===== src/rtl/rename_pkg.sv =====
// Shared definitions for the register-renaming unit: default sizes,
// request/response/commit records and a modulo pointer helper.
package rename_pkg;

  localparam int unsigned DEF_ARCH_REGS = 32;
  localparam int unsigned DEF_PHYS_REGS = 64;
  localparam int unsigned DEF_ARCH_W    = $clog2(DEF_ARCH_REGS);
  localparam int unsigned DEF_PHYS_W    = $clog2(DEF_PHYS_REGS);

  typedef struct packed {
    logic                  has_dest;
    logic [DEF_ARCH_W-1:0] src1;
    logic [DEF_ARCH_W-1:0] src2;
    logic [DEF_ARCH_W-1:0] dest;
  } rename_req_t;

  typedef struct packed {
    logic [DEF_PHYS_W-1:0] src1;
    logic [DEF_PHYS_W-1:0] src2;
    logic [DEF_PHYS_W-1:0] dest;
    logic [DEF_PHYS_W-1:0] dest_old;
  } rename_rsp_t;

  typedef struct packed {
    logic                  valid;
    logic                  has_dest;
    logic [DEF_ARCH_W-1:0] arch_dest;
    logic [DEF_PHYS_W-1:0] phys_dest;
    logic [DEF_PHYS_W-1:0] phys_old;
  } commit_t;

  // Advance a circular pointer, wrapping depth-1 -> 0 for any depth.
  function automatic int unsigned ptr_inc(input int unsigned ptr, input int unsigned depth);
    return (ptr + 1 >= depth) ? 0 : ptr + 1;
  endfunction

endpackage


===== src/rtl/rename_free_list.sv =====
// Circular free list of physical registers. spec_head feeds speculative
// allocation, retire_head follows in-order commit, tail receives freed
// registers. A flush rewinds spec_head to the (post-commit) retire_head.
module rename_free_list
  import rename_pkg::*;
#(
  parameter int unsigned ARCH_REGS = DEF_ARCH_REGS,
  parameter int unsigned PHYS_W    = DEF_PHYS_W,
  parameter int unsigned FL_DEPTH  = DEF_PHYS_REGS - DEF_ARCH_REGS
) (
  input  logic              clk,
  input  logic              reset,
  input  logic              pop,
  input  logic              push,
  input  logic [PHYS_W-1:0] push_data,
  input  logic              flush,
  output logic [PHYS_W-1:0] head_data,
  output logic [PHYS_W:0]   count,
  output logic              push_accept,
  output logic              overflow_err
);

  localparam int unsigned    PTR_W = (FL_DEPTH > 1) ? $clog2(FL_DEPTH) : 1;
  localparam logic [PHYS_W:0] FULL = (PHYS_W + 1)'(FL_DEPTH);

  logic [PHYS_W-1:0] mem [FL_DEPTH];
  logic [PTR_W-1:0]  spec_head, retire_head, tail;
  logic [PTR_W-1:0]  spec_head_next, retire_head_next, tail_next;
  logic [PHYS_W:0]   count_next, restore_count;
  logic              pop_ok, push_ok, overflow_now;
  int unsigned       restore_diff;

  assign head_data   = mem[spec_head];
  assign push_accept = push_ok;

  // Next-state pointers/count; a push into a full list is dropped unless a
  // same-cycle pop makes room, and a flush recounts from the retire view.
  always_comb begin
    pop_ok       = pop && (count != '0);
    push_ok      = push && ((count != FULL) || pop_ok);
    overflow_now = (pop && (count == '0)) || (push && !push_ok);

    tail_next        = push_ok ? PTR_W'(ptr_inc(32'(tail), FL_DEPTH)) : tail;
    retire_head_next = push_ok ? PTR_W'(ptr_inc(32'(retire_head), FL_DEPTH)) : retire_head;

    // Equal pointers on the retire side always mean a full list: every
    // architecturally free register is held between retire_head and tail.
    restore_diff  = (32'(tail_next) + FL_DEPTH - 32'(retire_head_next)) % FL_DEPTH;
    restore_count = (restore_diff == 0) ? FULL : (PHYS_W + 1)'(restore_diff);

    if (flush) begin
      spec_head_next = retire_head_next;
      count_next     = restore_count;
    end else begin
      spec_head_next = pop_ok ? PTR_W'(ptr_inc(32'(spec_head), FL_DEPTH)) : spec_head;
      count_next     = count + (PHYS_W + 1)'(push_ok) - (PHYS_W + 1)'(pop_ok);
    end
  end

  // Storage, pointers, occupancy and the sticky error flag.
  always_ff @(posedge clk or negedge reset) begin
    if (!reset) begin
      for (int unsigned k = 0; k < FL_DEPTH; k++) begin
        mem[k] <= PHYS_W'(ARCH_REGS + k);
      end
      spec_head    <= '0;
      retire_head  <= '0;
      tail         <= '0;
      count        <= FULL;
      overflow_err <= 1'b0;
    end else begin
      if (push_ok) begin
        mem[tail] <= push_data;
      end
      spec_head   <= spec_head_next;
      retire_head <= retire_head_next;
      tail        <= tail_next;
      count       <= count_next;
      if (overflow_now) begin
        overflow_err <= 1'b1;
      end
    end
  end

endmodule


===== src/rtl/rename_unit_ckpt.sv =====
// Register-renaming unit: speculative and retirement RATs plus a free list.
// Renames one instruction per cycle, frees old mappings on commit and
// restores speculative state from the retirement RAT on flush.
module rename_unit_ckpt
  import rename_pkg::*;
#(
  parameter int unsigned ARCH_REGS = DEF_ARCH_REGS,
  parameter int unsigned PHYS_REGS = DEF_PHYS_REGS,
  parameter int unsigned ARCH_W    = $clog2(ARCH_REGS),
  parameter int unsigned PHYS_W    = $clog2(PHYS_REGS),
  parameter int unsigned FL_DEPTH  = PHYS_REGS - ARCH_REGS
) (
  input  logic              clk,
  input  logic              reset,
  input  logic              rename_valid,
  output logic              rename_ready,
  input  logic              rename_has_dest,
  input  logic [ARCH_W-1:0] rename_src1,
  input  logic [ARCH_W-1:0] rename_src2,
  input  logic [ARCH_W-1:0] rename_dest,
  output logic [PHYS_W-1:0] phys_src1,
  output logic [PHYS_W-1:0] phys_src2,
  output logic [PHYS_W-1:0] phys_dest,
  output logic [PHYS_W-1:0] phys_dest_old,
  input  logic              commit_valid,
  input  logic              commit_has_dest,
  input  logic [ARCH_W-1:0] commit_arch_dest,
  input  logic [PHYS_W-1:0] commit_phys_dest,
  input  logic [PHYS_W-1:0] commit_phys_old,
  input  logic              flush,
  output logic [PHYS_W:0]   free_count,
  output logic              overflow_err
);

  logic [PHYS_W-1:0] spec_rat     [ARCH_REGS];
  logic [PHYS_W-1:0] ret_rat      [ARCH_REGS];
  logic [PHYS_W-1:0] ret_rat_next [ARCH_REGS];
  logic [PHYS_W-1:0] head_data;
  logic              alloc, commit_fire, commit_accept;

  assign rename_ready = !flush && (free_count != '0);

  // Lookups and allocation decode from registered state.
  always_comb begin
    alloc         = rename_valid && rename_ready && rename_has_dest && (rename_dest != '0);
    commit_fire   = commit_valid && commit_has_dest && (commit_arch_dest != '0);
    phys_src1     = spec_rat[rename_src1];
    phys_src2     = spec_rat[rename_src2];
    phys_dest     = alloc ? head_data : '0;
    phys_dest_old = alloc ? spec_rat[rename_dest] : '0;
  end

  // Retirement map including this cycle's commit, so a flush sees it too.
  always_comb begin
    ret_rat_next = ret_rat;
    if (commit_accept) begin
      ret_rat_next[commit_arch_dest] = commit_phys_dest;
    end
  end

  // Both RATs: identity on reset, flush copies the updated retirement map.
  always_ff @(posedge clk or negedge reset) begin
    if (!reset) begin
      for (int unsigned i = 0; i < ARCH_REGS; i++) begin
        spec_rat[i] <= PHYS_W'(i);
        ret_rat[i]  <= PHYS_W'(i);
      end
    end else begin
      ret_rat <= ret_rat_next;
      if (flush) begin
        spec_rat <= ret_rat_next;
      end else if (alloc) begin
        spec_rat[rename_dest] <= head_data;
      end
    end
  end

  rename_free_list #(
    .ARCH_REGS (ARCH_REGS),
    .PHYS_W    (PHYS_W),
    .FL_DEPTH  (FL_DEPTH)
  ) u_free_list (
    .clk          (clk),
    .reset        (reset),
    .pop          (alloc),
    .push         (commit_fire),
    .push_data    (commit_phys_old),
    .flush        (flush),
    .head_data    (head_data),
    .count        (free_count),
    .push_accept  (commit_accept),
    .overflow_err (overflow_err)
  );

endmodule


===== config.mk =====
export PLATFORM = asap7
export DESIGN_NAME = rename_unit_ckpt
export DESIGN_NICKNAME = d
export VERILOG_FILES = /design/src/rtl/rename_pkg.sv /design/src/rtl/rename_free_list.sv /design/src/rtl/rename_unit_ckpt.sv
export SDC_FILE = /design/constraint.sdc
export NUM_CORES = 1
export LEC_CHECK = 0
export ABC_AREA = 0
export BUFFER_PORTS_ARGS = -buffer_cell BUFx2_ASAP7_75t_R
export CORE_ASPECT_RATIO = 0.9
export CORE_UTILIZATION = 45
export CORNER = TC
export DETAILED_ROUTE_END_ITERATION = 8
export GPL_TIMING_DRIVEN = 0
export SETUP_SLACK_MARGIN = 10.0
export SLEW_MARGIN = 10
export SYNTH_ARGS = -nofsm -noshare
export SYNTH_HDL_FRONTEND = slang
export SYNTH_SLANG_ARGS = --single-unit

===== constraint.sdc =====
# times in ps, capacitances in fF
create_clock -name clk -period 423 [get_ports clk]
set_input_delay 21.15 -clock clk [delete_from_list [all_inputs] [get_ports clk]]
set_output_delay 21.15 -clock clk [all_outputs]
set_load 2 [all_outputs]

===== asap7_excerpts/config.mk =====
# Some lines of asap7/config.mk
# The design's config.mk overrides what is set with ?=.
export DONT_USE_CELLS          = *x1p*_ASAP7* *xp*_ASAP7*
export DONT_USE_CELLS          += SDF* ICG*
export IO_PLACER_H             ?= M4
export IO_PLACER_V             ?= M5
export PLACE_DENSITY ?= 0.60
export MIN_ROUTING_LAYER       ?= M2
export MIN_CLK_ROUTING_LAYER   ?= M4
export MAX_ROUTING_LAYER       ?= M7

===== asap7_excerpts/tech.lef =====
# Some lines of asap7/lef/asap7_tech_1x_201209.lef
LAYER M2
  TYPE ROUTING ;
  DIRECTION HORIZONTAL ;
  WIDTH 0.018 ;
  PITCH 0.045 0.036 ;
END M2
LAYER M3
  TYPE ROUTING ;
  DIRECTION VERTICAL ;
  PITCH 0.036 ;
  WIDTH 0.018 ;
END M3
LAYER M4
  TYPE ROUTING ;
  DIRECTION HORIZONTAL ;
  PITCH 0.048 ;
  WIDTH 0.024 ;
END M4
LAYER M5
  TYPE ROUTING ;
  DIRECTION VERTICAL ;
  PITCH 0.048 ;
  WIDTH 0.024 ;
END M5
LAYER M6
  TYPE ROUTING ;
  DIRECTION HORIZONTAL ;
  PITCH 0.064 ;
  WIDTH 0.032 ;
END M6
LAYER M7
  TYPE ROUTING ;
  DIRECTION VERTICAL ;
  PITCH 0.064 ;
  WIDTH 0.032 ;
  TYPE ROUTING ;
  DIRECTION VERTICAL ;
END M7
# Some lines of asap7/lef/asap7sc7p5t_28_R_1x_220121a.lef
SITE asap7sc7p5t
  CLASS CORE ;
  SIZE 0.054 BY 0.270 ;
END asap7sc7p5t

===== asap7_excerpts/setRC.tcl =====
# Some lines of asap7/setRC.tcl
# Resistance in kohm and capacitance in fF, per um of wire. Final timing uses extracted values instead.
set_layer_rc -layer M2 -resistance 4.62311E-02 -capacitance 1.84542E-01
set_layer_rc -layer M3 -resistance 3.63251E-02 -capacitance 1.53955E-01
set_layer_rc -layer M4 -resistance 2.03083E-02 -capacitance 1.89434E-01
set_layer_rc -layer M5 -resistance 1.93005E-02 -capacitance 1.71593E-01
set_layer_rc -layer M6 -resistance 1.18619E-02 -capacitance 1.76146E-01
set_layer_rc -layer M7 -resistance 1.25311E-02 -capacitance 1.47030E-01
set_wire_rc -signal -resistance 3.23151E-02 -capacitance 1.73323E-01
set_wire_rc -clock -resistance 5.13971E-02 -capacitance 1.44549E-01

===== asap7_excerpts/cells.lib =====
/* An excerpt, not the whole library; the values are those that the flow read. Cells: for some kinds
   of gate, the type with the most total area after synthesis of the first run. It also covers part
   of the worst setup path after synthesis of the first run. Delay tables are given for some arcs of
   that path, cut to the rows and columns near its slews and loads. Of an arc's conditions, only
   those that set its delay on the path are kept. All files have the units and conditions of the
   first. Other cells, attributes and tables are omitted. */
/* asap7/lib/NLDM/asap7sc7p5t_INVBUF_RVT_TT_nldm_220122.lib.gz */
library (asap7sc7p5t_INVBUF_RVT_TT_nldm_211120) {
  delay_model : table_lookup;
  capacitive_load_unit (1,ff);
  leakage_power_unit : "1pW";
  time_unit : "1ps";
  voltage_unit : "1V";
  input_threshold_pct_fall : 50;
  input_threshold_pct_rise : 50;
  nom_temperature : 25;
  nom_voltage : 0.7;
  output_threshold_pct_fall : 50;
  output_threshold_pct_rise : 50;
  slew_lower_threshold_pct_fall : 10;
  slew_lower_threshold_pct_rise : 10;
  slew_upper_threshold_pct_fall : 90;
  slew_upper_threshold_pct_rise : 90;
  operating_conditions (PVT_0P7V_25C) {
    process : 1;
    temperature : 25;
    voltage : 0.7;
  }
  lu_table_template (delay_template_7x7_x1) {
    variable_1 : input_net_transition;
    variable_2 : total_output_net_capacitance;
  }
  cell (BUFx2_ASAP7_75t_R) {
    area : 0.0729;
    pin (Y) {
      direction : output;
      function : "A";
      timing () {
        related_pin : "A";
        timing_sense : positive_unate;
        timing_type : combinational;
        cell_fall (delay_template_7x7_x1) {
          index_1 ("5, 10, 20");
          index_2 ("5.76, 11.52");
          values ( \
            "26.7805, 36.4587", \
            "28.4881, 38.1668", \
            "32.0155, 41.7962" \
          );
        }
      }
    }
    pin (A) {
      direction : input;
      capacitance : 0.534279;
      rise_capacitance : 0.534279;
      fall_capacitance : 0.53423;
    }
  }
}
/* asap7/lib/NLDM/asap7sc7p5t_OA_RVT_TT_nldm_211120.lib.gz */
library (asap7sc7p5t_OA_RVT_TT_nldm_211120) {
  cell (OA211x2_ASAP7_75t_R) {
    area : 0.11664;
    leakage_power () {
      value : 158.446;
    }
    pin (Y) {
      direction : output;
      function : "(A1 * B * C) + (A2 * B * C)";
    }
    pin (A1) {
      direction : input;
      capacitance : 0.488092;
      rise_capacitance : 0.483123;
      fall_capacitance : 0.488092;
    }
    pin (A2) {
      direction : input;
      capacitance : 0.516908;
      rise_capacitance : 0.516651;
      fall_capacitance : 0.516908;
    }
    pin (B) {
      direction : input;
      capacitance : 0.393812;
      rise_capacitance : 0.393812;
      fall_capacitance : 0.387549;
    }
    pin (C) {
      direction : input;
      capacitance : 0.404454;
      rise_capacitance : 0.404454;
      fall_capacitance : 0.395856;
    }
  }
}
/* asap7/lib/NLDM/asap7sc7p5t_SEQ_RVT_TT_nldm_220123.lib */
library (asap7sc7p5t_SEQ_RVT_TT_nldm_220123) {
  cell (DFFASRHQNx1_ASAP7_75t_R) {
    area : 0.37908;
    leakage_power () {
      value : 288.555;
    }
    pin (QN) {
      direction : output;
      function : "IQN";
    }
    pin (CLK) {
      direction : input;
      capacitance : 0.462899;
      rise_capacitance : 0.462899;
      fall_capacitance : 0.461096;
    }
    pin (D) {
      direction : input;
      capacitance : 0.561679;
      rise_capacitance : 0.561679;
      fall_capacitance : 0.558755;
    }
    pin (RESETN) {
      direction : input;
      capacitance : 0.73979;
      rise_capacitance : 0.73979;
      fall_capacitance : 0.737324;
    }
    pin (SETN) {
      direction : input;
      capacitance : 1.07945;
      rise_capacitance : 1.07724;
      fall_capacitance : 1.07945;
    }
    ff (IQN,IQNN) {
      clear : "!SETN";
      clocked_on : "CLK";
      next_state : "!D";
      preset : "!RESETN";
    }
  }
}
/* asap7/lib/NLDM/asap7sc7p5t_SIMPLE_RVT_TT_nldm_211120.lib.gz */
library (asap7sc7p5t_SIMPLE_RVT_TT_nldm_211120) {
  lu_table_template (delay_template_7x7_x1) {
    variable_1 : input_net_transition;
    variable_2 : total_output_net_capacitance;
  }
  cell (AND3x1_ASAP7_75t_R) {
    area : 0.08748;
    pin (Y) {
      direction : output;
      function : "(A * B * C)";
      timing () {
        related_pin : "C";
        timing_sense : positive_unate;
        timing_type : combinational;
        cell_rise (delay_template_7x7_x1) {
          index_1 ("20, 40, 80, 160");
          index_2 ("1.44, 2.88");
          values ( \
            "29.7683, 36.2138", \
            "32.7618, 39.3041", \
            "37.2865, 43.9505", \
            "43.7865, 50.6245" \
          );
        }
      }
    }
    pin (A) {
      direction : input;
      capacitance : 0.589755;
      rise_capacitance : 0.589102;
      fall_capacitance : 0.589755;
    }
    pin (B) {
      direction : input;
      capacitance : 0.553015;
      rise_capacitance : 0.553015;
      fall_capacitance : 0.541101;
    }
    pin (C) {
      direction : input;
      capacitance : 0.55229;
      rise_capacitance : 0.55229;
      fall_capacitance : 0.539277;
    }
  }
  cell (FAx1_ASAP7_75t_R) {
    area : 0.20412;
    pin (CON) {
      direction : output;
      function : "(!A * !B) + (!A * !CI) + (!B * !CI)";
      timing () {
        related_pin : "B";
        timing_sense : negative_unate;
        timing_type : combinational;
        when : "(A * !CI)";
        cell_fall (delay_template_7x7_x1) {
          index_1 ("5, 10, 20");
          index_2 ("0.72, 1.44, 2.88");
          values ( \
            "15.7231, 19.987, 28.323", \
            "17.213, 21.5257, 29.8683", \
            "20.4718, 24.7767, 33.1976" \
          );
        }
      }
    }
    pin (SN) {
      direction : output;
      function : "(A * B * !CI) + (A * !B * CI) + (!A * B * CI) + (!A * !B * !CI)";
    }
    pin (A) {
      direction : input;
      capacitance : 1.82696;
      rise_capacitance : 1.82329;
      fall_capacitance : 1.82696;
    }
    pin (B) {
      direction : input;
      capacitance : 1.99671;
      rise_capacitance : 1.99586;
      fall_capacitance : 1.99671;
    }
    pin (CI) {
      direction : input;
      capacitance : 1.49446;
      rise_capacitance : 1.4923;
      fall_capacitance : 1.49446;
    }
  }
  cell (NAND2x1_ASAP7_75t_R) {
    area : 0.08748;
    leakage_power () {
      value : 91.2355;
    }
    pin (Y) {
      direction : output;
      function : "(!A) + (!B)";
      timing () {
        related_pin : "A";
        timing_sense : negative_unate;
        timing_type : combinational;
        cell_fall (delay_template_7x7_x1) {
          index_1 ("20, 40, 80");
          index_2 ("1.44, 2.88, 5.76, 11.52");
          values ( \
            "13.1409, 17.5877, 25.8649, 42.3261", \
            "16.3091, 21.5071, 30.6774, 47.2905", \
            "20.5129, 27.1652, 38.1793, 56.6533" \
          );
        }
      }
    }
    pin (A) {
      direction : input;
      capacitance : 0.990183;
      rise_capacitance : 0.990183;
      fall_capacitance : 0.953971;
    }
    pin (B) {
      direction : input;
      capacitance : 0.990331;
      rise_capacitance : 0.988843;
      fall_capacitance : 0.990331;
    }
  }
  cell (XNOR2x2_ASAP7_75t_R) {
    area : 0.16038;
    pin (Y) {
      direction : output;
      function : "(A * B) + (!A * !B)";
      timing () {
        related_pin : "B";
        timing_sense : negative_unate;
        timing_type : combinational;
        when : "!A";
        cell_rise (delay_template_7x7_x1) {
          index_1 ("10, 20, 40");
          index_2 ("1.44, 2.88");
          values ( \
            "29.7374, 33.0178", \
            "32.7222, 36.0274", \
            "37.669, 40.9712" \
          );
        }
      }
    }
    pin (A) {
      direction : input;
      capacitance : 0.972655;
      rise_capacitance : 0.968393;
      fall_capacitance : 0.972655;
    }
    pin (B) {
      direction : input;
      capacitance : 0.940348;
      rise_capacitance : 0.940348;
      fall_capacitance : 0.83577;
    }
  }
}

-- Word-level counts from Yosys, hierarchy flattened
Cells that the tools add are included.
- eq/ne operators: 1
- shift-type cells: 0
- multiplexer cells: 35
- reduce and logical (&&, ||, !) cells: 24
- bitwise operators: 6
- $lt $le $gt $ge: 12
- $add $sub $neg: 7
- $mul: 0
- div/mod/pow operators: 0
- operator list (operator ; number):
    $bwmux W192 ; 3
    $mux W192 ; 3
    $bmux W6 S5 ; 4
    $demux W6 S5 ; 3
    $mux W6 ; 14
    $ge A6 B6 Y1 const B ; 9
    $not A5 Y6 ; 6
    $mux W5 ; 7
    $logic_not A32 Y1 ; 1
    $add A5 B1 Y6 const B ; 3
    $lt A6 B1 Y1 const B ; 3
    $logic_and A1 B1 Y1 ; 13
    $reduce_bool A5 Y1 ; 2
    $add A7 B1 Y7 ; 1
    $logic_not A7 Y1 ; 1
    $mux W7 ; 1
    $ne A7 B6 Y1 const B ; 1
    $reduce_bool A7 Y1 ; 1
    $sub A7 B1 Y7 ; 1
    $add A5 B1 Y5 const B ; 1
    $sub A5 B5 Y5 ; 1
    $reduce_bool A2 Y1 ; 2
    $logic_not A1 Y1 ; 2
    $logic_or A1 B1 Y1 ; 2
- output and inout bits: 33
- memories: 0
- register bits after elaboration: 599
- memory bits (read-only): 0
- memory bits (writable): 0
- latch bits: 0

-- Logic depth before layout (Yosys ltp)
Gate-level depths: netlist of the first run.
- word-level depth: 14
- mapped depth: 15
- gate-level depth less buffers: 12

-- Modules after synthesis
From an unflattened synthesis of the first run, not the netlist that was laid out.
- cell total of the unflattened synthesis: 3975
- area total of the unflattened synthesis: 536.223 um2
- modules (own cells, without submodules) (module ; cells each ; instances ; seq. area each (um2) ; area each (um2)):
    rename_unit_ckpt ; 2676 ; 1 ; 145.567 ; 359.207
    rename_free_list ; 1299 ; 1 ; 81.502 ; 177.016

-- Least setup slack after synthesis of the first run
Ideal clock, no wire load.
- path type: reg-to-reg
- start point: reg u_free_list.count[1]
- end point: reg u_free_list.count[4]
- data required time: 398.8 ps
- data arrival time: 453.0 ps
- setup time: 24.2 ps
- stages on the path, launching flop included: 15
- slack: -54.3 ps
- cell sequence: DFFASRHQNx1 AND3x1 NAND2x1 OA21x2 BUFx3 BUFx2 XNOR2x2 AND2x2 FAx1 OR4x1 INVx1 AO21x1 XNOR2x2 AND2x2 AOI21x1
- word-level cells in the longest chain between the ends: 14
- RTL lines (element ; RTL line ; source):
    start: declaration ; rename_free_list.sv:18 ; output logic [PHYS_W:0] count,
    start signal: assignment ; rename_free_list.sv:78 ; count <= count_next;
    $reduce_bool A7 Y1 ; rename_free_list.sv:39, rename_unit_ckpt.sv:41 ;
    $logic_and A1 B1 Y1 ; rename_unit_ckpt.sv:41 ; assign rename_ready = !flush && (free_count != '0);
    $logic_and A1 B1 Y1 (3 in series) ; rename_unit_ckpt.sv:45 ; alloc = rename_valid && rename_ready && rename_has_dest && (rename_dest != '0);
    $logic_and A1 B1 Y1 ; rename_free_list.sv:39 ; pop_ok = pop && (count != '0);
    $logic_or A1 B1 Y1 ; rename_free_list.sv:40 ; push_ok = push && ((count != FULL) || pop_ok);
    $logic_and A1 B1 Y1 ; rename_free_list.sv:40 ;
    $mux W5 ; rename_free_list.sv:43 ; tail_next = push_ok ? PTR_W'(ptr_inc(32'(tail), FL_DEPTH)) : tail;
    $add A5 B1 Y5 ; rename_free_list.sv:48 ; restore_diff = (32'(tail_next) + FL_DEPTH - 32'(retire_head_next)) % FL_DEPTH;
    $sub A5 B5 Y5 ; rename_free_list.sv:48 ;
    $logic_not A32 Y1 ; rename_free_list.sv:49 ; restore_count = (restore_diff == 0) ? FULL : (PHYS_W + 1)'(restore_diff);
    $mux W6 ; rename_free_list.sv:49 ;
    $mux W7 * ; rename_free_list.sv:51 ; if (flush) begin
    net u_free_list.count_next[4] ; rename_free_list.sv:29 ; logic [PHYS_W:0] count_next, restore_count;
Mark *: on every way through the listed nets, which the timed path passes. The rest lies on a longest branch.
A chain may end at the register's enable or synchronous reset.

-- Worst setup path after layout of the first run
- start point: reg u_free_list.spec_head[0]
- end point: out phys_dest[4]
- word-level cells in the longest chain between the ends: 5
- RTL lines (element ; RTL line ; source):
    start: declaration ; rename_free_list.sv:27 ; logic [PTR_W-1:0] spec_head, retire_head, tail;
    start signal: assignment ; rename_free_list.sv:75 ; spec_head <= spec_head_next;
    $not A5 Y6 (implied by the code) ; rename_free_list.sv:33 ; assign head_data = mem[spec_head];
    $bmux W6 S5 ; rename_free_list.sv:33 ;
    $mux W6 (implied by the code) (2 in series) ; rename_free_list.sv:33 ;
    $mux W6 ; rename_unit_ckpt.sv:49 ; phys_dest = alloc ? head_data : '0;
    end: declaration ; rename_unit_ckpt.sv:23 ; output logic [PHYS_W-1:0] phys_dest,
Every way passes these cells. The select of a mux whose other input is x is not followed.

-- Cells and area after synthesis of the first run, for the excerpt's cell types
- cells by type (cell type ; number ; total area (um2)):
    DFFASRHQNx1 ; 593 ; 224.794
    NAND2x1 ; 643 ; 56.250
    OA211x2 ; 373 ; 43.507
    BUFx2 ; 286 ; 20.849
    AND3x1 ; 120 ; 10.498
    XNOR2x2 ; 21 ; 3.368
    FAx1 ; 2 ; 0.408
    types not in the excerpt (30) ; 1771 ; 158.455
    total ; 3809 ; 518.129

-- Cell delays on the worst setup path before layout of the first run
Ideal clock, no wire load.
- path type: reg-to-reg
- launch clock arrival: 0.0 ps
- arc by arc (cell type ; timing arc ; edge in and out ; input transition (ps) ; load capacitance (fF) ; cell delay (ps)):
    DFFASRHQNx1 ; CLK->QN ; rise->rise ; 0.0 ; 5.49 ; 76.1
    AND3x1 ; C->Y ; rise->rise ; 61.0 ; 2.68 ; 40.8
    NAND2x1 ; A->Y ; rise->fall ; 29.9 ; 3.26 ; 20.7
    OA21x2 ; A2->Y ; fall->fall ; 25.5 ; 1.71 ; 30.6
    BUFx3 ; A->Y ; fall->fall ; 12.8 ; 5.35 ; 24.8
    BUFx2 ; A->Y ; fall->fall ; 16.6 ; 6.21 ; 31.6
    XNOR2x2 ; B->Y ; fall->rise ; 25.2 ; 1.47 ; 34.1
    AND2x2 ; B->Y ; rise->rise ; 13.5 ; 2.00 ; 23.5
    FAx1 ; B->CON ; rise->fall ; 14.5 ; 2.71 ; 30.4
    OR4x1 ; A->Y ; fall->fall ; 52.1 ; 0.62 ; 42.7
    INVx1 ; A->Y ; fall->rise ; 13.9 ; 1.66 ; 14.0
    AO21x1 ; B->Y ; rise->rise ; 18.2 ; 0.94 ; 18.9
    XNOR2x2 ; B->Y ; rise->fall ; 14.1 ; 0.53 ; 34.4
    AND2x2 ; B->Y ; fall->fall ; 9.1 ; 1.13 ; 19.7
    AOI21x1 ; B->Y ; fall->rise ; 9.5 ; 0.56 ; 11.0
- data arrival time: 453.0 ps
- data required time: 398.8 ps
- slack: -54.3 ps

==> results of run 1 <==
-- stage by stage --
stage          power (mW)  utilization, %
3_5_place_dp         5.62            49.4
3_3_place_gp         5.65            49.1
4_1_cts              7.35            52.5
2_1_floorplan        4.97               -
6_report             7.53            53.0
5_1_grt              7.69            53.0
-- critical path, delay by kind of cell (launching register included) --
family / cells / cell delay, ps
AO/OA/AOI/OAI: 1 / 32
buffers and inverters: 5 / 115
flip-flops: 1 / 62
AND/OR/NAND/NOR: 4 / 133
-- layer usage --
metal / global-route usage [%] / share of wire [%] / vias to the layer above
M1: - / - / 14200
M2: 42.0 / 38 / 24800
M3: 27.6 / 42 / 4221
M4: 7.99 / 18 / 320
M5: 2.05 / 1.8 / 30
M6: 0.208 / 0.24 / 0
M7: 0 / 0 / -
-- placed cells by master (no fill, tap or decap), types with 33 or more instances in the layout --
cell and n:
BUFx6f 53, OA211x2 373, AO221x1 90, BUFx3 107
OA21x2 332, NAND2x1 636, AND2x2 49, TIEHIx1 593
AO21x1 365, INVx1 255, OR3x1 163, BUFx2 369
NOR2x1 320, DFFASRHQNx1 593, AND3x1 108, BUFx16f 33
-- logic make-up (layout without fill, tap and decap cells) --
logic type      after synthesis  after routing  share of synthesized area [%]
xor+xnor                     27             27                          0.847
simple gates               1358           1358                           23.1
compound gates             1225           1225                           25.2
buf+inv                     600            908                           7.29
flops                       593            593                           43.4
other cells                   1            593                        0.00844
fa+ha+maj                     5              5                          0.155
-- power by group through the flow --
stage | logic (mW) | clock network (mW) | registers [mW]
after CTS | 3.26 | 1.37 | 2.72
after detailed placement | 2.85 | 0 | 2.76
after floorplan | 2.29 | 0 | 2.68
after global routing | 3.54 | 1.41 | 2.74
after global placement | 2.82 | 0 | 2.83
final | 3.45 | 1.36 | 2.72
-- state kept, by name, summed over array words and instances, names as in the netlist --
name                      cells
u_free_list.tail              5
u_free_list.mem             192
u_free_list.spec_head         5
spec_rat                    192
ret_rat                     186
u_free_list.retire_head       5
u_free_list.count             7
u_free_list.overflow_err      1
-- cell usage after synthesis --
master	n	share of area (%)
AO221x1	90	2.5
NOR2x1	320	5.4
OA211x2	373	8.4
OAI21x1	4	0.090
NAND2x2	3	0.084
XNOR2x1	4	0.14
INVx1	257	2.2
BUFx4f	9	0.20
OR2x2	11	0.19
TIEHIx1	1	0.0084
AOI22x1	11	0.31
AND3x1	120	2.0
XOR2x2	2	0.062
AO31x2	1	0.045
OR5x1	4	0.090
AOI21x1	28	0.63
XNOR2x2	21	0.65
AO22x1	14	0.35
AO21x1	367	6.2
NAND2x1	643	11
BUFx6f	5	0.14
OR3x1	169	2.9
MAJx2	3	0.076
AOI211x1	1	0.034
BUFx2	286	4.0
AND5x1	1	0.023
OR4x1	19	0.37
OA21x2	332	6.5
BUFx3	41	0.69
AND4x1	16	0.32
DFFASRHQNx1	593	43
OA22x2	1	0.028
INVx2	1	0.011
FAx1	2	0.079
AND2x2	52	0.88
AO32x1	3	0.068
BUFx12f	1	0.051
-- timing repair --
| action | in CTS | in global routing |
|---|---|---|
| setup endpoints to repair | 213 | 190 |
| gates cloned | 11 | 2 |
| hold buffers | 59 | 0 |
| hold endpoints to repair | 464 | 0 |
| pin swaps | 54 | 39 |
| setup buffers | 57 | 41 |
-- how the worst min path moves through the flow --
stage	start	end	depth (start not counted)
floorplan	reset	ret_rat[0]	0
detailed placement	reset	ret_rat[6]	1
CTS	commit_phys_dest[3]	ret_rat[165]	5
finish	commit_phys_dest[3]	ret_rat[165]	5
global placement	ret_rat[12]	ret_rat[12]	1
global route	commit_phys_dest[2]	ret_rat[164]	5
-- area by class of cell --
cell class	instances	area, um^2
Buffer	342	32.2
Clock buffer	51	13.9
Clock inverter	15	2.61
Fill cell	6303	535
Inverter	258	11.3
Multi-Input combinational cell	2615	257
Sequential cell	593	225
Tap cell	296	8.63
Tie cell	593	25.9
Timing Repair Buffer	242	25.9
==> results.txt, run 1 <==
----------------------------------------------------
[Synth]
  Library cells used by synthesis ... 37
  Total standard cell area after synthesis ... 518 um^2
  Cells after synthesis ... 3809
  Register bit total from synthesis ... 593
  Synth Area per Inst ... 0.136 um^2
  Synth warn ... 1
  Fraction of the yosys area taken by sequential cells ... 43.4%

[Global routing]
  Residual overflow from global routing ... 0
  GR Util All Layers ... 16.0%
  Vias in the first global route ... approximately 34k
  Global-route wire length before repair ... 24.3 mm
  Pin count of the biggest net entering global routing ... 74

[STA]
  Portion of the clock cycle consumed by the worst path in the final layout ... 113%
  RSZ-0062 raised after global routing ... yes
  Aggregate negative setup slack ... -2642 ps
  Slew Limit Headroom ... 34.6%
  Worst hold slack ... 9.50 ps
  Number of setup violations in the final report ... 144
  Setup skew after layout ... 12.5 ps
  Worst Slack Setup Final ... -53.6 ps
  Final critical-path required period ... around 480 ps
  Highest attainable clock frequency ... 2100 MHz
  Fin. Hold Viols ... 0
  Transition time at the pin with the least slew margin ... 209 ps
  Fin. max-slew vios ... 0

[Place]
  Cell count after placement ... about 4.8k
  Post-DP HPWL ... 13.1 mm
  Pre-CTS WS ... -82.2 ps
  Count of port buffers added during placement ... 67
  Area after DPL ... 562 um^2
  Final weighted congestion in routability-driven placement ... 0.712

[Worst setup path]
  Largest incremental delay on the critical path ... slightly above 60 ps
  Worst reg-to-reg setup slack ... -52 ps
  Worst Reg-to-Reg Cells ... 14
  Setup crit start kind ... flip-flop
  Critical path cell sequence ... BUFx6f, BUFx12f, BUFx12f, BUFx12f, OA211x2, OR3x1, AND3x1, OR3x1, AND3x4, BUFx6f
  Data arrival time of the critical path ... 455 ps
  Crit path required time ... 402 ps
  CP max-delay cell ... DFFASRHQNx1
  Worst setup path startpoint ... u_free_list.spec_head[0]
  Worst setup path endpoint ... phys_dest[4]
  Reg2reg start ... u_free_list.spec_head[0]
  Critical path peak fanout ... 8
  Critical path endpoint category ... output port
  Class of the most critical setup path ... reg -> out
  Most Frequent Cell on Critical Path ... BUFx12f
  Endpoint of the worst-slack reg-to-reg timing path ... spec_rat[129]

[Die]
  Chip Width ... 37.8 um
  Count of standard-cell rows ... 118
  Number of placed I/O pins ... 72
  Initial cell density of the core ... 45.6%
  Overall die area ... 1290 um^2
  Vertical extent of the die ... 34.2 um
  Area inside the core boundary ... 1140 um^2

[Drt]
  Overall via count from detail_route ... around 44k
  Total iterations of the first detailed-routing run ... 4
  Routed WL ... 17.9 mm
  DRC violations left ... 0
  M4 wire length ... 3.31 mm
  Wirelength per Cell ... between 3 and 4 um
  Violation count after the first detailed-routing iteration ... 1418
  Antenna viol nets, final ... 0
  M3 Routed Length ... 7.49 mm
  Post-detailed-route via-to-cell ratio ... approximately 8.7
  Length of routed wiring on M2 ... between 6 and 7 mm

[Clock network]
  Clock latency of the later-clocked register in the worst-skew pair ... 104 ps
  # H-tree levels ... 2
  CTS clk-pin slew, worst paths ... 18 ps
  Number of buffers between clock root and the deepest sink ... 3
  Root Driver ... BUFx8
  Count of clock tree sinks ... 593
  Clock tree from TritonCTS ... built
  Cts bufs inserted ... 36

[Power]
  Part of the total power dissipated in the clock network ... 18.1%
  Reported leakage power ... 438 nW
  Areal power density over the cells ... 12500 nW/um^2
  Net switching share of the total power ... 36.7%
  Power dissipated by switching net loads ... approximately 2.8 mW
  Relative contribution of combinational cells to total power ... 45.8%
  Proportion of power drawn by flip-flops and latches ... 36.2%
  Int Power ... 4.77 mW
  Max rail drop VDD ... 5.29 mV

[Status]
  Outcome ... finished, violations left
  Failing checks ... setup timing

[Layout]
  Cell area after layout ... between 600 and 700 um^2
  Layout-stage area growth over the synthesis result ... 16.3%
  Antenna diodes ... 0
  Count of non-filler cells in the finished layout ... 5005
  Final net count ... 4722
  Fraction of layout instances using a drive strength above 1 ... between 30% and 40%

[Job]
  Maximum Capacitance Violations ... 0

[Hold path]
  Path class of the lowest-slack min-delay path ... in -> reg

----------------------------------------------------
No activity file was read; power rests on OpenSTA's default activity.
==> run 2, diff against run 1 <==
--- a/config.mk
+++ b/config.mk
@@ -7,7 +7,7 @@
 export LEC_CHECK = 0
 export ABC_AREA = 0
 export BUFFER_PORTS_ARGS = -buffer_cell BUFx2_ASAP7_75t_R
-export CORE_ASPECT_RATIO = 0.9
+export CORE_ASPECT_RATIO = 1.1
 export CORE_UTILIZATION = 45
 export CORNER = TC
 export DETAILED_ROUTE_END_ITERATION = 8
==> run 2 against run 1 <==
Fmax increased by 3.8%. Largest power group unchanged. The run still ends with setup timing unresolved. Flip-flop and latch count unchanged. Count of clock-buffer cells in the layout decreased by 8. Combinational power decreased by 4%. Routed wire length decreased by 0.84%. Highest routed layer is now M7. Final cell count increased by 0.16%.
==> results.txt, run 2 (synthesis gave the netlist of run 1 again) <==
----------------------------------------------------
[Clock network]
  CTS clk-pin slew, worst paths ... between 15 and 20 ps
  Clock tree from TritonCTS ... built
  Root Driver ... BUFx8
  Count of clock tree sinks ... between 500 and 600
  # H-tree levels ... 2
  Cts bufs inserted ... 34
  Clock latency of the later-clocked register in the worst-skew pair ... 102 ps
  Number of buffers between clock root and the deepest sink ... 3

[Drt]
  Post-detailed-route via-to-cell ratio ... 8.43
  Total iterations of the first detailed-routing run ... 5
  Antenna viol nets, final ... 0
  Overall via count from detail_route ... 42.3k
  M3 Routed Length ... approximately 9.1 mm
  Violation count after the first detailed-routing iteration ... 1156
  Wirelength per Cell ... 3.55 um
  Routed WL ... 17.8 mm
  M4 wire length ... roughly 1.9 mm
  DRC violations left ... 0
  Length of routed wiring on M2 ... 5.89 mm

[Worst setup path]
  Worst setup path endpoint ... phys_dest[4]
  Worst reg-to-reg setup slack ... -27 ps
  Setup crit start kind ... flip-flop
  Reg2reg start ... u_free_list.spec_head[0]
  Worst Reg-to-Reg Cells ... 15
  Data arrival time of the critical path ... 438 ps
  Critical path peak fanout ... 8
  Class of the most critical setup path ... reg -> out
  Crit path required time ... 402 ps
  Worst setup path startpoint ... u_free_list.spec_head[0]
  Critical path endpoint category ... output port
  Endpoint of the worst-slack reg-to-reg timing path ... spec_rat[14]

[STA]
  Slew Limit Headroom ... 36.0%
  RSZ-0062 raised after global routing ... yes
  Number of setup violations in the final report ... between 70 and 80
  Worst Slack Setup Final ... -36.4 ps
  Final critical-path required period ... about 460 ps
  Transition time at the pin with the least slew margin ... just over 200 ps
  Worst hold slack ... 6.05 ps
  Fin. Hold Viols ... 0
  Highest attainable clock frequency ... approximately 2200 MHz
  Portion of the clock cycle consumed by the worst path in the final layout ... 109%
  Fin. max-slew vios ... 0
  Setup skew after layout ... 13.1 ps

[Global routing]
  GR Util M4 ... 3.58%
  GR Util All Layers ... 15.9%
  Residual overflow from global routing ... 0
  M3 track demand over resource in global routing ... 34.1%
  Vias in the first global route ... 34.5k
  Grt peak-use layer ... M2
  Global routing usage on M2 ... around 35%
  Pin count of the biggest net entering global routing ... 77
  Global-route wire length before repair ... 24.1 mm

[Place]
  Area after DPL ... 563 um^2
  Post-DP HPWL ... 13.0 mm
  Final weighted congestion in routability-driven placement ... between 0.6 and 0.7
  Cell count after placement ... 4805
  Pre-CTS WS ... -97.5 ps
  Count of port buffers added during placement ... between 60 and 70

[Status]
  Failing checks ... setup timing
  Outcome ... finished, violations left

[Power]
  Power dissipated by switching net loads ... 2.67 mW
  Proportion of power drawn by flip-flops and latches ... 37.4%
  Part of the total power dissipated in the clock network ... 17.1%
  Reported leakage power ... 435 nW
  Relative contribution of combinational cells to total power ... between 40% and 50%
  Power, Total ... slightly above 7 mW
  Net switching share of the total power ... 36.8%
  Int Power ... 4.58 mW
  Max rail drop VDD ... 5.32 mV
  Areal power density over the cells ... 12100 nW/um^2

[Job]
  Maximum Capacitance Violations ... 0

[Layout]
  Most frequent standard cell in the layout excluding fill and tap cells ... NAND2x1
  Fraction of layout instances using a drive strength above 1 ... a little under a third
  Final net count ... 4703
  Layout-stage area growth over the synthesis result ... 15.7%
  Filler instances ... 6366
  Count of non-filler cells in the finished layout ... 5013
  Top library cells by usage in the layout, fill and taps aside ... NAND2x1 (624), DFFASRHQNx1 (593), TIEHIx1 (593), OA211x2 (373), AO21x1 (365)
  Antenna diodes ... 0
  Leading registers by flop count ... spec_rat: 192 flops, u_free_list.mem: 192 flops, ret_rat: 186 flops
  Cell area after layout ... 600 um^2

[Die]
  Overall die area ... approximately 1300 um^2
  Count of standard-cell rows ... 131
  Initial cell density of the core ... 45.4%
  Vertical extent of the die ... 37.6 um
  Area inside the core boundary ... around 1100 um^2
  Chip Width ... 34.4 um
  Number of placed I/O pins ... 72

[Hold path]
  Path class of the lowest-slack min-delay path ... in -> reg

----------------------------------------------------
## run 2: changes by cell type in the layout (fill, tap and decap cells not counted), moves of 5 or more
| cell | before | now |
|---|---|---|
| BUFx2 | 369 | 363 |
| BUFx6f | 53 | 58 |
| NAND2x2 | 10 | 22 |
| BUFx12f | 32 | 25 |
| NAND2x1 | 636 | 624 |
| BUFx3 | 107 | 97 |
## run 2: layout make-up
type | count | area, um^2 | area share [%]
inverters | 258 | 11.3 | 1.89
multi-input cells | 2615 | 258 | 43.0
plain buffers | 339 | 32.4 | 5.41
well taps | 328 | 9.56 | 1.60
flip-flops and latches | 593 | 225 | 37.5
clock buffers | 43 | 11.9 | 1.99
clock inverters | 16 | 1.97 | 0.328
tie cells | 593 | 25.9 | 4.33
repair buffers | 228 | 23.5 | 3.93
## run 2: how the worst min path moves through the flow
stage	startpoint	end	cells past startpoint
3_3_place_gp	commit_phys_old[0]	u_free_list.mem[180]	2
6_report	commit_phys_dest[1]	ret_rat[61]	5
2_1_floorplan	reset	ret_rat[0]	0
5_1_grt	commit_phys_dest[0]	ret_rat[24]	4
4_1_cts	commit_phys_dest[0]	ret_rat[36]	6
3_5_place_dp	reset	u_free_list.count[6]	1
## run 2: through the flow
| stage | setup TNS [ps] | util [%] |
|---|---|---|
| 6_report | -950 | 52.5 |
| 5_1_grt | -1619 | 52.5 |
| 4_1_cts | -729 | 51.7 |
| 3_5_place_dp | -5035 | 49.3 |
| 3_3_place_gp | -674718 | 48.9 |
| 2_1_floorplan | -27.8 | - |
## run 2: power by group through the flow
stage	Sequential [mW]	Combinational [mW]	Clock (mW)
after floorplan	2.68	2.29	0
after global placement	2.82	2.82	0
after detailed placement	2.76	2.84	0
after CTS	2.71	3.12	1.24
after global routing	2.74	3.40	1.29
final	2.71	3.30	1.24
## run 2: what timing repair did
| action | 4_1_cts | 5_1_grt |
|---|---|---|
| hold buffers | 59 | 0 |
| gates cloned | 6 | 5 |
| endpoints found under the setup margin | 245 | 193 |
| endpoints found under the hold margin | 388 | 0 |
| pin swaps | 27 | 50 |
| setup buffers | 48 | 35 |
## run 2: layer usage
layer / part of all wire, % / vias up
M1: - / 14100
M2: 33 / 24400
M3: 51 / 3338
M4: 11 / 382
M5: 4.6 / 6
M6: 0.084 / 2
M7: 0.051 / -
## run 2: worst max-delay path, stage by stage (launching register included)
cell and delay (ps):
DFFASRHQNx1 60, BUFx6f 30, BUFx12f 26, BUFx12f 20, BUFx12f 20, OA211x2 33
OR3x1 32, AND3x1 19, OR3x1 39, AND3x1 29, BUFx3 23
==> run 3, diff against run 2 <==
--- a/config.mk
+++ b/config.mk
@@ -7,7 +7,8 @@
 export LEC_CHECK = 0
 export ABC_AREA = 0
 export BUFFER_PORTS_ARGS = -buffer_cell BUFx2_ASAP7_75t_R
-export CORE_ASPECT_RATIO = 1.1
+export CAP_MARGIN = 20
+export CORE_ASPECT_RATIO = 0.5
 export CORE_UTILIZATION = 45
 export CORNER = TC
 export DETAILED_ROUTE_END_ITERATION = 8
==> run 3 against run 2 <==
The flow still finishes with violations (setup timing). Largest power group unchanged. Sequential power about the same. Critical endpoint is now spec_rat[128]. Final cell count down 3.1%. Via count up 0.71%.
==> results.txt, run 3 (synthesis gave the netlist of run 1 again) <==
----------------------------------------------------
[Power]
  Relative contribution of combinational cells to total power ... 43.0%
  Areal power density over the cells ... 12400 nW/um^2
  Net switching share of the total power ... 36.2%
  Int Power ... 4.67 mW
  Reported leakage power ... 423 nW
  Proportion of power drawn by flip-flops and latches ... 37.4%
  Part of the total power dissipated in the clock network ... 19.6%
  Max rail drop VDD ... 6.13 mV
  Power, Total ... 7.31 mW
  Power dissipated by switching net loads ... 2.64 mW

[STA]
  Transition time at the pin with the least slew margin ... approximately 180 ps
  Worst hold slack ... 9.18 ps
  Portion of the clock cycle consumed by the worst path in the final layout ... 110%
  RSZ-0062 raised after global routing ... yes
  Final critical-path required period ... 464 ps
  Slew Limit Headroom ... 42.3%
  Highest attainable clock frequency ... about 2200 MHz
  Number of setup violations in the final report ... 69
  Fin. Hold Viols ... 0
  Setup skew after layout ... 14.4 ps
  Fin. max-slew vios ... 0
  Worst Slack Setup Final ... -41.3 ps

[Drt]
  Antenna viol nets, final ... 0
  DRC violations left ... 0
  Routed WL ... 17.8 mm
  Post-detailed-route via-to-cell ratio ... 8.76
  Total iterations of the first detailed-routing run ... 5
  Overall via count from detail_route ... 42.6k
  Violation count after the first detailed-routing iteration ... 1371
  Wirelength per Cell ... between 3 and 4 um

[Layout]
  Filler instances ... 6114
  Utilization after layout ... 51.8%
  Top library cells by usage in the layout, fill and taps aside ... NAND2x1 (640), DFFASRHQNx1 (593), TIEHIx1 (593), BUFx2 (385), OA211x2 (373)
  Final net count ... 4655
  Most frequent standard cell in the layout excluding fill and tap cells ... NAND2x1
  Antenna diodes ... 0
  Fraction of layout instances using a drive strength above 1 ... 30.1%
  Leading registers by flop count ... spec_rat: 192 flops, u_free_list.mem: 192 flops, ret_rat: 186 flops
  Area occupied by registers ... 225 um^2
  Layout-stage area growth over the synthesis result ... 13.8%
  Total area of multi-input combinational cells ... approximately 260 um^2

[Global routing]
  Residual overflow from global routing ... 0
  Global-route wire length before repair ... approximately 24 mm
  Vias in the first global route ... 34.8k
  GR Util All Layers ... 15.8%
  Pin count of the biggest net entering global routing ... 79

[Worst setup path]
  Crit path required time ... 506 ps
  Critical path endpoint category ... flip-flop
  Worst reg-to-reg setup slack ... -41 ps
  Class of the most critical setup path ... reg -> reg
  Critical path peak fanout ... 10
  Data arrival time of the critical path ... 547 ps
  Setup crit start kind ... flip-flop

[Clock network]
  Count of clock tree sinks ... 593
  # H-tree levels ... 1
  Number of buffers between clock root and the deepest sink ... 3
  Root Driver ... BUFx16f
  Cts bufs inserted ... 30
  CTS clk-pin slew, worst paths ... 19 ps
  Clock latency of the later-clocked register in the worst-skew pair ... ~100 ps
  Clock tree from TritonCTS ... built

[Die]
  Initial cell density of the core ... between 40% and 50%
  Count of standard-cell rows ... 88
  Number of placed I/O pins ... 72
  Area inside the core boundary ... ~1100 um^2
  Chip Width ... ~50 um
  Overall die area ... 1300 um^2
  Vertical extent of the die ... 26.0 um

[Place]
  Pre-CTS WS ... -78.1 ps
  Final weighted congestion in routability-driven placement ... 0.693
  Count of port buffers added during placement ... 67
  Post-DP HPWL ... 13.0 mm

[Job]
  Maximum Capacitance Violations ... 0

[Status]
  Outcome ... finished, violations left
  Failing checks ... setup timing

[Hold path]
  Path class of the lowest-slack min-delay path ... in -> async

----------------------------------------------------
-- run 3: cell count changes in the layout (fill, tap and decap cells not counted), moves of 6 or more --
cell / change
BUFx3: -21
AND3x1: +9
NAND2x2: -16
NAND2x1: +16
BUFx2: +22
BUFx16f: -27
BUFx12f: -12
BUFx24: +27
AND3x4: -6
BUFx6f: -26
BUFx8: -6
-- run 3: worst paths after layout --
kind                                          startpoint                  end  depth (start not counted)
worst min register to register               ret_rat[42]          ret_rat[42]                          1
worst max register to register  u_free_list.spec_head[1]        spec_rat[128]                         12
max in group asynchronous                          reset        spec_rat[158]                         10
min in group clk                     commit_phys_dest[5]          ret_rat[17]                          5
worst min-delay path                               reset  u_free_list.mem[81]                          6
worst max-delay path            u_free_list.spec_head[1]        spec_rat[128]                         12
-- run 3: worst max-delay path: stages, from the launching register on --
cell and delay, ps:
DFFASRHQNx1 79, INVx2 22, BUFx3 29, BUFx6f 25, OA211x2 38, OR3x1 30, AND3x1 18, OR3x2 44
BUFx3 26, AND3x1 24, BUFx6f 25, BUFx6f 29, AO221x1 36
-- run 3: per-layer routing --
layer,wire [um],vias to the layer above,track usage [%]
M7,14,-,0.104
M3,8080,3908,30.1
M2,6380,24300,38.0
M4,2800,350,7.10
M1,-,14000,-
M5,435,12,2.31
M6,61,6,0.475
-- run 3: final cells by class --
class	count	area share (%)
timing repair buffer	181	2.99
clock inverter	13	0.329
inverter	258	1.92
clock buffer	43	2.56
tap	221	1.09
buffer	342	5.12
sequential	593	38.1
multi-input combinational	2615	43.5
tie	593	4.40
-- run 3: power groups by stage --
| stage | registers, mW | logic, mW | clock network, mW |
|---|---|---|---|
| final | 2.73 | 3.14 | 1.44 |
| after global routing | 2.75 | 3.24 | 1.49 |
| after CTS | 2.72 | 3.07 | 1.44 |
| after detailed placement | 2.77 | 2.85 | 0 |
| after global placement | 2.83 | 2.82 | 0 |
| after floorplan | 2.68 | 2.29 | 0 |
-- run 3: timing repair --
| item | CTS | global route |
|---|---|---|
| pin swaps | 20 | 11 |
| endpoints found under the setup margin | 196 | 196 |
| resized for setup | 105 | 24 |
| gates cloned | 3 | 1 |
| hold buffers | 61 | 5 |
| endpoints found under the hold margin | 433 | 41 |
| setup buffers | 33 | 3 |
-- run 3: through the flow --
| step | TNS (ps) | std cells | instance area (um^2) |
|---|---|---|---|
| after floorplan | -27.8 | 4401 | 545 |
| after global placement | -678759 | 4689 | 556 |
| after detailed placement | -6250 | 4698 | 560 |
| after CTS | -414 | 4851 | 588 |
| after global routing | -1465 | 4859 | 590 |
| final | -1064 | 4859 | 590 |
